==> config.mk <==
export PLATFORM = asap7
export DESIGN_NAME = id_ex_stage
export DESIGN_NICKNAME = d
export VERILOG_FILES = /design/src/rtl/core_pkg.sv /design/src/rtl/fwd_mux.sv /design/src/rtl/id_ex_stage.sv
export SDC_FILE = /design/constraint.sdc
export NUM_CORES = 1
export LEC_CHECK = 0
export BUFFER_PORTS_ARGS = -buffer_cell BUFx4_ASAP7_75t_R
export CAP_MARGIN = 20
export CORE_ASPECT_RATIO = 2
export CORE_UTILIZATION = 50
export CORNER = BC
export DETAILED_ROUTE_END_ITERATION = 10
export PLACE_DENSITY = 0.78
export SYNTH_ARGS = -nofsm -noshare
export SYNTH_HDL_FRONTEND = slang
export SYNTH_HIERARCHICAL = 1
export SYNTH_MINIMUM_KEEP_SIZE = 0
export SYNTH_SLANG_ARGS = --single-unit
==> constraint.sdc <==
# times in ps, capacitances in fF
create_clock -name clk -period 440 [get_ports clk]
set_input_delay 44 -clock clk [delete_from_list [all_inputs] [get_ports clk]]
set_output_delay 44 -clock clk [all_outputs]
set_load 2 [all_outputs]
==> src/rtl/core_pkg.sv <==
// Shared execute-stage definitions: ALU op codes, branch conditions,
// forwarding-source select and the registered control bundle.
package core_pkg;

    localparam logic [3:0] ALU_ADD    = 4'b0000;
    localparam logic [3:0] ALU_SUB    = 4'b0001;
    localparam logic [3:0] ALU_AND    = 4'b0010;
    localparam logic [3:0] ALU_OR     = 4'b0011;
    localparam logic [3:0] ALU_SLT    = 4'b0100;
    localparam logic [3:0] ALU_XOR    = 4'b0101;
    localparam logic [3:0] ALU_SH1ADD = 4'b1000;
    localparam logic [3:0] ALU_SH2ADD = 4'b1001;
    localparam logic [3:0] ALU_SH3ADD = 4'b1010;
    localparam logic [3:0] ALU_ADDUW  = 4'b1011;

    localparam logic [2:0] BEQ = 3'b000;
    localparam logic [2:0] BNE = 3'b001;
    localparam logic [2:0] BLT = 3'b100;
    localparam logic [2:0] BGE = 3'b101;

    typedef enum logic [1:0] {
        FWD_REG = 2'b00,
        FWD_WB  = 2'b01,
        FWD_MEM = 2'b10
    } fwd_sel_e;

    typedef struct packed {
        logic       valid;
        logic       reg_write;
        logic       mem_write;
        logic       branch;
        logic       jump;
        logic       alu_src;
        logic [1:0] result_src;
        logic [3:0] alu_control;
        logic [2:0] funct3;
    } ctrl_e_t;

endpackage

==> src/rtl/fwd_mux.sv <==
// One operand's RAW-hazard forwarding: MEM result beats WB result beats the
// register-file value; x0 is never forwarded.
module fwd_mux
    import core_pkg::*;
#(
    parameter int XLEN = 64,
    parameter int RA_W = 5
) (
    input  logic [RA_W-1:0] rs_i,
    input  logic [XLEN-1:0] reg_data_i,
    input  logic [RA_W-1:0] rd_m_i,
    input  logic            reg_write_m_i,
    input  logic [XLEN-1:0] alu_result_m_i,
    input  logic [RA_W-1:0] rd_w_i,
    input  logic            reg_write_w_i,
    input  logic [XLEN-1:0] result_w_i,
    output logic [XLEN-1:0] data_o
);

    fwd_sel_e sel;

    always_comb begin
        sel = FWD_REG;
        if (reg_write_m_i && (rd_m_i != '0) && (rd_m_i == rs_i)) begin
            sel = FWD_MEM;
        end else if (reg_write_w_i && (rd_w_i != '0) && (rd_w_i == rs_i)) begin
            sel = FWD_WB;
        end
    end

    always_comb begin
        data_o = reg_data_i;
        unique case (sel)
            FWD_MEM: data_o = alu_result_m_i;
            FWD_WB:  data_o = result_w_i;
            default: data_o = reg_data_i;
        endcase
    end

endmodule

==> src/rtl/id_ex_stage.sv <==
// ID/EX pipeline register with operand forwarding, branch target and
// fetch-redirect generation for the 64-bit execute stage.
module id_ex_stage
    import core_pkg::*;
#(
    parameter int XLEN = 64,
    parameter int RA_W = 5
) (
    input  logic            clk,
    input  logic            rst_n,
    input  logic            StallE,
    input  logic            FlushE,
    input  logic            ValidD,
    input  logic [XLEN-1:0] RD1D,
    input  logic [XLEN-1:0] RD2D,
    input  logic [XLEN-1:0] ImmExtD,
    input  logic [XLEN-1:0] PCD,
    input  logic [XLEN-1:0] PCPlus4D,
    input  logic [RA_W-1:0] Rs1D,
    input  logic [RA_W-1:0] Rs2D,
    input  logic [RA_W-1:0] RdD,
    input  logic [3:0]      ALUControlD,
    input  logic [2:0]      funct3D,
    input  logic            BranchD,
    input  logic            JumpD,
    input  logic            ALUSrcD,
    input  logic            RegWriteD,
    input  logic            MemWriteD,
    input  logic [1:0]      ResultSrcD,
    input  logic [RA_W-1:0] RdM,
    input  logic [RA_W-1:0] RdW,
    input  logic            RegWriteM,
    input  logic            RegWriteW,
    input  logic [XLEN-1:0] ALUResultM,
    input  logic [XLEN-1:0] ResultW,
    input  logic            ZeroE,
    output logic [XLEN-1:0] SrcAE,
    output logic [XLEN-1:0] SrcBE,
    output logic [3:0]      ALUControlE,
    output logic [2:0]      funct3E,
    output logic            BranchE,
    output logic [XLEN-1:0] WriteDataE,
    output logic [XLEN-1:0] PCTargetE,
    output logic [XLEN-1:0] PCPlus4E,
    output logic [RA_W-1:0] RdE,
    output logic [RA_W-1:0] Rs1E,
    output logic [RA_W-1:0] Rs2E,
    output logic            RegWriteE,
    output logic            MemWriteE,
    output logic            JumpE,
    output logic            ValidE,
    output logic [1:0]      ResultSrcE,
    output logic            PCSrcE
);

    ctrl_e_t         ctrl_q, ctrl_d;
    logic [XLEN-1:0] rd1_q, rd1_d;
    logic [XLEN-1:0] rd2_q, rd2_d;
    logic [XLEN-1:0] imm_q, imm_d;
    logic [XLEN-1:0] pc_q, pc_d;
    logic [XLEN-1:0] pc_plus4_q, pc_plus4_d;
    logic [RA_W-1:0] rs1_q, rs1_d;
    logic [RA_W-1:0] rs2_q, rs2_d;
    logic [RA_W-1:0] rd_q, rd_d;

    logic [XLEN-1:0] fwd_a, fwd_b;

    // Flush outranks stall; an all-zero register set is a NOP (ADD, no writes).
    always_comb begin
        ctrl_d     = ctrl_q;
        rd1_d      = rd1_q;
        rd2_d      = rd2_q;
        imm_d      = imm_q;
        pc_d       = pc_q;
        pc_plus4_d = pc_plus4_q;
        rs1_d      = rs1_q;
        rs2_d      = rs2_q;
        rd_d       = rd_q;
        if (FlushE) begin
            ctrl_d     = '0;
            rd1_d      = '0;
            rd2_d      = '0;
            imm_d      = '0;
            pc_d       = '0;
            pc_plus4_d = '0;
            rs1_d      = '0;
            rs2_d      = '0;
            rd_d       = '0;
        end else if (!StallE) begin
            ctrl_d.valid       = ValidD;
            ctrl_d.reg_write   = RegWriteD;
            ctrl_d.mem_write   = MemWriteD;
            ctrl_d.branch      = BranchD;
            ctrl_d.jump        = JumpD;
            ctrl_d.alu_src     = ALUSrcD;
            ctrl_d.result_src  = ResultSrcD;
            ctrl_d.alu_control = ALUControlD;
            ctrl_d.funct3      = funct3D;
            rd1_d      = RD1D;
            rd2_d      = RD2D;
            imm_d      = ImmExtD;
            pc_d       = PCD;
            pc_plus4_d = PCPlus4D;
            rs1_d      = Rs1D;
            rs2_d      = Rs2D;
            rd_d       = RdD;
        end
    end

    always_ff @(posedge clk) begin
        if (!rst_n) begin
            ctrl_q     <= '0;
            rd1_q      <= '0;
            rd2_q      <= '0;
            imm_q      <= '0;
            pc_q       <= '0;
            pc_plus4_q <= '0;
            rs1_q      <= '0;
            rs2_q      <= '0;
            rd_q       <= '0;
        end else begin
            ctrl_q     <= ctrl_d;
            rd1_q      <= rd1_d;
            rd2_q      <= rd2_d;
            imm_q      <= imm_d;
            pc_q       <= pc_d;
            pc_plus4_q <= pc_plus4_d;
            rs1_q      <= rs1_d;
            rs2_q      <= rs2_d;
            rd_q       <= rd_d;
        end
    end

    // Forwarding reads live RdM/RdW, so a held instruction still sees new results.
    fwd_mux #(.XLEN(XLEN), .RA_W(RA_W)) u_fwd_a (
        .rs_i           (rs1_q),
        .reg_data_i     (rd1_q),
        .rd_m_i         (RdM),
        .reg_write_m_i  (RegWriteM),
        .alu_result_m_i (ALUResultM),
        .rd_w_i         (RdW),
        .reg_write_w_i  (RegWriteW),
        .result_w_i     (ResultW),
        .data_o         (fwd_a)
    );

    fwd_mux #(.XLEN(XLEN), .RA_W(RA_W)) u_fwd_b (
        .rs_i           (rs2_q),
        .reg_data_i     (rd2_q),
        .rd_m_i         (RdM),
        .reg_write_m_i  (RegWriteM),
        .alu_result_m_i (ALUResultM),
        .rd_w_i         (RdW),
        .reg_write_w_i  (RegWriteW),
        .result_w_i     (ResultW),
        .data_o         (fwd_b)
    );

    assign SrcAE       = fwd_a;
    assign SrcBE       = ctrl_q.alu_src ? imm_q : fwd_b;
    assign WriteDataE  = fwd_b;
    assign PCTargetE   = pc_q + imm_q;
    assign PCPlus4E    = pc_plus4_q;
    assign ALUControlE = ctrl_q.alu_control;
    assign funct3E     = ctrl_q.funct3;
    assign BranchE     = ctrl_q.branch;
    assign RdE         = rd_q;
    assign Rs1E        = rs1_q;
    assign Rs2E        = rs2_q;
    assign RegWriteE   = ctrl_q.reg_write;
    assign MemWriteE   = ctrl_q.mem_write;
    assign JumpE       = ctrl_q.jump;
    assign ValidE      = ctrl_q.valid;
    assign ResultSrcE  = ctrl_q.result_src;
    assign PCSrcE      = ctrl_q.valid & ((ctrl_q.branch & ZeroE) | ctrl_q.jump);

endmodule
==> key figures, run 1 <==
Synthesis
  • Register area share after synthesis: 27.2%
  • Compound-Gate Fraction of Synth Area: 31.4%
  • Library cells used by synthesis: 42
  • Number of synthesized register bits: 350
  • Mapped cell area: between 300 and 400 µm²
  • Largest family of logic cells by synthesized area: compound AO/OA/AOI/OAI gates
  • Xor/xnor share of the synthesized area: 7.23%
  • Adder-Cell Fraction of Synth Area: under 10%
  • Synthesis Warnings: 34
  • Post-synthesis simple-gate area fraction: 23.6%
  • Syn_area_per_cell: about 0.12 µm²
  • Synth area leaders: DFFHQNx1, OA211x2, OA31x2
  • Synth area leader: DFFHQNx1
  • Yosys top cell area share: 27.2%
  • Synth Net Count: ~3500
  • Post-Synthesis Cells: 3031

Place
  • RD Place Congestion: between 0.6 and 0.7
  • HPWL after DPL: 10200 µm
  • IO Port Bufs: 844
  • Placed cell count: 3913

STA
  • Period utilization: 96.6%
  • Fmax: about 2.4 GHz
  • Worst-Margin Slew: 193 ps
  • Final setup viols: 0
  • Final Hold Fails: 0
  • Post-layout min period: roughly 430 ps
  • Setup TNS: 0 ps
  • Slew Limit Fails: 0
  • RSZ-0062 raised after global routing: false
  • Clk_skew: 0 ps
  • Max-slew headroom: 39.8%

Clock network
  • Clock buffer count from CTS: 19
  • Clk Tree Root Cell: BUFx8
  • Reg clk slew, reported paths: 19 ps
  • CTS Sinks: 350
  • H-tree depth: 1
  • Worst skew pair latency: 73 ps
  • Clock tree from TritonCTS: built
  • Clock buffer depth: 3
  • Setup bufs post-CTS: 0

Critical path
  • Slowest stage cell, crit path: DFFHQNx2
  • Crit-path max FO: 5
  • Worst reg2reg setup slack: 295 ps
  • CP max stage delay: between 50 and 60 ps
  • CP Capture Type: primary output
  • Reg2reg end: ctrl_q[9]
  • Reg2Reg Launch Point: ctrl_q[9]
  • Worst path required time: around 400 ps
  • Worst Path Arrival: 381 ps
  • Crit-path most repeated cell: AO221x1
  • Kind of critical path: flop to primary output
  • Worst reg2reg path depth: 2
  • CP Launch Type: flop
  • Cells along the critical path: NOR2x1 > FAx1 > MAJx2 > OA211x2 > OR4x1 > AO31x2 > AOI21x1 > AO221x1 > AO221x1 > XNOR2x2 > BUFx4

Finish
  • Nets@finish: 4261
  • Fill cells: 3868
  • N_diodes: 0
  • Final instance count without filler cells: 4063
  • Layout cell share with drive strength beyond 1: 61.7%
  • Area growth syn-to-layout: 25.0%

Floorplanning
  • Io pins: 845
  • Total core area: 746 µm²
  • Die Area: 872 µm²
  • Die height: 40.8 µm
  • Initial Util: between 50% and 60%
  • Row cnt: about 140
  • Die width: 21.4 µm

Global route
  • GRT Total Usage: ~17%
  • Largest net degree at the start of global routing: 126
  • Vias in the first global route: 29700
  • Overflow after GRT: 0
  • First-pass GRT wire length: 18100 µm

Drt
  • WL M4: 1990 µm
  • M3 WL: slightly above 6000 µm
  • DRC violations left: 0
  • Vias/cell: 8.05
  • Post-DRT Antenna Nets: 0
  • Starting DRT DRC Count: 716
  • WL/cell: 3.16 µm
  • Top sig layer: M6
  • Final wirelength: 12900 µm
  • TritonRoute pass-1 iters: 4
  • Wl on M2: 3960 µm
  • Total number of vias: ~33000

Worst hold path
  • Hold-critical path endpoint: imm_q[9]
  • Worst hold stages: 3
  • Worst Hold Class: input pin to flop
  • Hold wc startpoint: ImmExtD[9]

Power
  • Leak: 340 nW
  • Max IR drop VDD: 4.53 mV
  • Power per cell area: 6840 nW/µm²

Flow run
  • Max_cap viols: 0

Status
  • Status: finished, final reports clean
-- flip-flops by register name, indices dropped and copies added, names as in the netlist, 2 cells and up --
register / cells
PCPlus4E: 64
imm_q: 64
pc_q: 64
rd1_q: 64
rd2_q: 64
RdE: 5
Rs1E: 5
Rs2E: 5
ALUControlE: 4
funct3E: 3
ResultSrcE: 2
-- through the flow --
stage,hold WS [ps],setup WS (ps),area (µm²),total power [mW],util [%]
4_1_cts,1.09,9.45,469,3.22,62.9
3_5_place_dp,50.8,87.2,453,2.25,60.6
3_3_place_gp,51.0,89.4,453,2.24,60.6
5_1_grt,0.984,0.539,470,3.28,62.9
2_1_floorplan,50.1,131,376,1.89,-
6_report,5.98,14.7,470,3.21,62.9
-- worst max-delay path: cells and delay by family, from the launching register on --
kind            cells  cell delay (ps)
compound gates      5              116
xor+xnor            1               25
fa+ha+maj           2               50
buf+inv             1               19
flops               1               53
simple gates        2               45
-- synth_stat cells, drive strengths merged --
library cell / n
OA31: 133
AO31: 2
BUF: 297
OA211: 373
XNOR2: 81
XOR2: 88
OA22: 11
NAND3: 2
AO21: 118
AOI21: 22
AO211: 12
FA: 1
OR2: 287
AND3: 151
OR4: 20
OR3: 146
OR5: 8
OAI21: 24
NOR2: 86
OA222: 2
AO32: 3
AND5: 3
OA221: 4
OAI22: 5
AND4: 39
AOI22: 1
NAND2: 181
AOI211: 5
INV: 267
OA21: 180
MAJ: 40
AO221: 16
AOI221: 2
DFFHQN: 350
AO22: 3
AND2: 68
-- cells in the final DEF, fill, tap and decap left out, types with 17 or more instances in the layout --
master / count
DFFHQNx1: 348
XOR2x2: 88
OR3x1: 145
BUFx2: 117
MAJx2: 40
AOI21x1: 22
OA211x2: 373
AO21x1: 118
OA31x2: 133
NOR2x1: 84
XNOR2x2: 77
BUFx16f: 17
AND2x2: 67
OR4x1: 20
AND3x1: 151
INVx1: 266
OA21x2: 180
AND4x1: 39
NAND2x1: 181
OAI21x1: 24
BUFx3: 37
BUFx4: 843
OR2x2: 287
-- layout make-up --
class	instances	area [µm²]	share of cell area [%]
inverters	267	11.7	2.49
well taps	286	8.34	1.78
repair buffers	1010	100	21.3
clock buffers	28	7.86	1.67
flip-flops and latches	350	102	21.7
multi-input cells	2117	239	50.9
clock inverters	5	0.554	0.118
-- routing by layer --
layer  track usage, %  up-vias
M6                  0        0
M5               5.84       12
M7                  0        -
M2               32.6    17600
M3               35.0     2614
M1                  -    12000
M4               9.17      476
-- worst max-delay path by stage --
stage / start / endpoint / cells after the start
4_1_cts: imm_q[0] / PCTargetE[62] / 11
3_3_place_gp: imm_q[0] / PCTargetE[62] / 11
2_1_floorplan: imm_q[0] / PCTargetE[62] / 10
3_5_place_dp: imm_q[0] / PCTargetE[62] / 11
5_1_grt: imm_q[0] / PCTargetE[62] / 11
6_report: imm_q[0] / PCTargetE[62] / 11
-- where the power goes --
| part | internal, mW | switching [mW] |
|---|---|---|
| Sequential | 1.25 | 0.0572 |
| Clock | 0.515 | 0.462 |
| Combinational | 0.541 | 0.385 |
-- cell families after synthesis --
group | Yosys count
flops | 350
compound gates | 916
xor+xnor | 169
simple gates | 991
buf+inv | 564
fa+ha+maj | 41
-- what timing repair did --
item | in CTS | in global routing
endpoints found under the setup margin | 0 | 1
resized for setup | 0 | 1
endpoints found under the hold margin | 116 | 0
hold buffers | 116 | 0
No activity file was read; power rests on OpenSTA's default activity.
==> run 2: changes to the inputs <==
==> constraint.sdc (replaced) <==
# times in ps, capacitances in fF
create_clock -name clk -period 500 [get_ports clk]
set_input_delay 50 -clock clk [delete_from_list [all_inputs] [get_ports clk]]
set_output_delay 50 -clock clk [all_outputs]
set_load 2 [all_outputs]
==> key figures, run 2 (synthesis gave the netlist of run 1 again) <==
Status
  • Status: finished, final reports clean

Floorplanning
  • Die height: 40.8 µm (unchanged)
  • Die width: 21.4 µm (unchanged)
  • Row cnt: 143 (unchanged)
  • Io pins: 845 (unchanged)
  • Initial Util: 50.4% (unchanged)
  • Die Area: 872 µm² (unchanged)
  • Total core area: 746 µm² (unchanged)

STA
  • Post-layout min period: 436 ps
  • Slew Limit Fails: 0 (unchanged)
  • Final setup viols: 0 (unchanged)
  • Period utilization: 87.2%
  • Final Hold Fails: 0 (unchanged)
  • Clk_skew: 0 ps (unchanged)
  • Fmax: 2.29 GHz
  • RSZ-0062 raised after global routing: false
  • Worst-Margin Slew: 319 ps (+126 ps)
  • Max-slew headroom: 0.416% (-39 points)
  • Setup TNS: 0 ps (unchanged)

Drt
  • Total number of vias: 32800 (+0.20%)
  • Wl on M2: 4060 µm (+2.4%)
  • Post-DRT Antenna Nets: 0 (unchanged)
  • M3 WL: 6360 µm (+2.9%)
  • TritonRoute pass-1 iters: 5 (+1)
  • DRC violations left: 0 (unchanged)
  • Starting DRT DRC Count: 789 (+10%)
  • Final wirelength: 13200 µm (+2.5%)
  • WL/cell: 3.27 µm (+3.5%)
  • Vias/cell: 8.14 (+1.2%)
  • WL M4: 1940 µm (-2.3%)

Place
  • Placed cell count: 3903 (-0.26%)
  • IO Port Bufs: 844 (unchanged)
  • RD Place Congestion: 0.689 (+3.2%)
  • HPWL after DPL: 10500 µm (+2.6%)

Global route
  • First-pass GRT wire length: 18400 µm (+1.7%)
  • GRT Total Usage: 17.3% (+0.40 points)
  • Largest net degree at the start of global routing: 122 (-3.2%)
  • Vias in the first global route: 29500 (-0.65%)
  • Overflow after GRT: 0 (unchanged)

Clock network
  • Reg clk slew, reported paths: 20 ps (about the same)
  • Clock buffer count from CTS: 18 (-1)
  • Cells resized by post-CTS repair: 0 (unchanged)
  • Clock buffer depth: 3 (unchanged)
  • Clk Tree Root Cell: BUFx8
  • Setup bufs post-CTS: 0 (unchanged)
  • Hold-fix buffers at CTS: 82 (-29%)
  • H-tree depth: 1 (unchanged)
  • Clock tree from TritonCTS: built
  • CTS Sinks: 350 (unchanged)
  • Worst skew pair latency: 69 ps (-4 ps)

Critical path
  • CP Launch Type: flop
  • Kind of critical path: flop to primary output
  • Worst Path Arrival: 386 ps (+5 ps)
  • Worst reg2reg setup slack: 329 ps (+34 ps)
  • Worst path required time: 450 ps (+54 ps)
  • Crit-path max FO: 5 (unchanged)
  • CP Capture Type: primary output

Power
  • Power per cell area: 6050 nW/µm² (-12%)
  • Max IR drop VDD: 3.70 mV (-18%)
  • Leak: 338 nW (-0.59%)

Worst hold path
  • Worst Hold Class: input pin to flop

Finish
  • Nets@finish: 4222 (-0.92%)
  • N_diodes: 0 (unchanged)
  • Final instance count without filler cells: 4024 (-0.96%)
  • Fill cells: 3837 (-0.80%)
  • Most frequent cells in the layout: BUFx4, OA211x2, DFFHQNx1
  • Layout cell share with drive strength beyond 1: 61.3% (-0.43 points)
  • Commonest non-fill, non-tap cell in the layout: BUFx4
  • Area occupied by multi-input gates: 239 µm² (unchanged)
  • Area growth syn-to-layout: 24.4%
  • Reg area: 102 µm² (about the same)

Flow run
  • Max_cap viols: 0 (unchanged)
run 2: final cells by class:
cell class / instances / share of cell area (%)
clock inverters: 6 / 0.299
flip-flops and latches: 350 / 21.8
clock buffers: 26 / 1.62
well taps: 286 / 1.78
multi-input cells: 2117 / 51.2
repair buffers: 972 / 20.8
inverters: 267 / 2.50
run 2: worst paths after layout:
path | start | end | cells after the start
max | imm_q[0] | PCTargetE[62] | 11
min | PCD[0] | pc_q[0] | 2
max reg2reg | ctrl_q[9] | ctrl_q[9] | 3
min reg2reg | PCPlus4E[33] | PCPlus4E[33] | 2
run 2: per-stage QoR:
| stage | worst slack (ps) | cell area, µm² | util, % | hold slack [ps] | power, mW |
|---|---|---|---|---|---|
| finish | 63.8 | 468 | 62.6 | 3.59 | 2.83 |
| global route | 54.1 | 468 | 62.6 | 0.244 | 2.88 |
| CTS | 66.2 | 467 | 62.6 | 0.0170 | 2.82 |
| detailed placement | 144 | 452 | 60.6 | 50.9 | 1.98 |
| global placement | 144 | 452 | 60.6 | 50.9 | 1.98 |
| floorplan | 185 | 376 | - | 50.1 | 1.66 |
run 2: worst max-delay path, stage by stage, from the launching register on:
cell      delay (ps)
DFFHQNx1          54
NOR2x1            16
FAx1              23
MAJx2             27
OA211x2           27
OR4x1             31
AO31x2            21
AOI21x1           12
AO221x1           33
AO221x1           25
XNOR2x2           25
BUFx4             19
run 2: report_power, final:
group	total, mW	internal (mW)	switching, mW	leakage [nW]
Sequential	1.15	1.10	0.0503	57.2
Combinational	0.821	0.481	0.340	272
Clock	0.857	0.445	0.412	8.21
Total	2.83	2.03	0.802	338
run 2: layer usage:
metal | share of wire, % | track usage (%) | vias up
M5 | 6.1 | 6.67 | 10
M3 | 48 | 35.7 | 2707
M1 | - | - | 11900
M7 | 0.053 | 0.0889 | -
M4 | 15 | 8.89 | 463
M6 | 0.076 | 0.00720 | 4
M2 | 31 | 33.3 | 17600
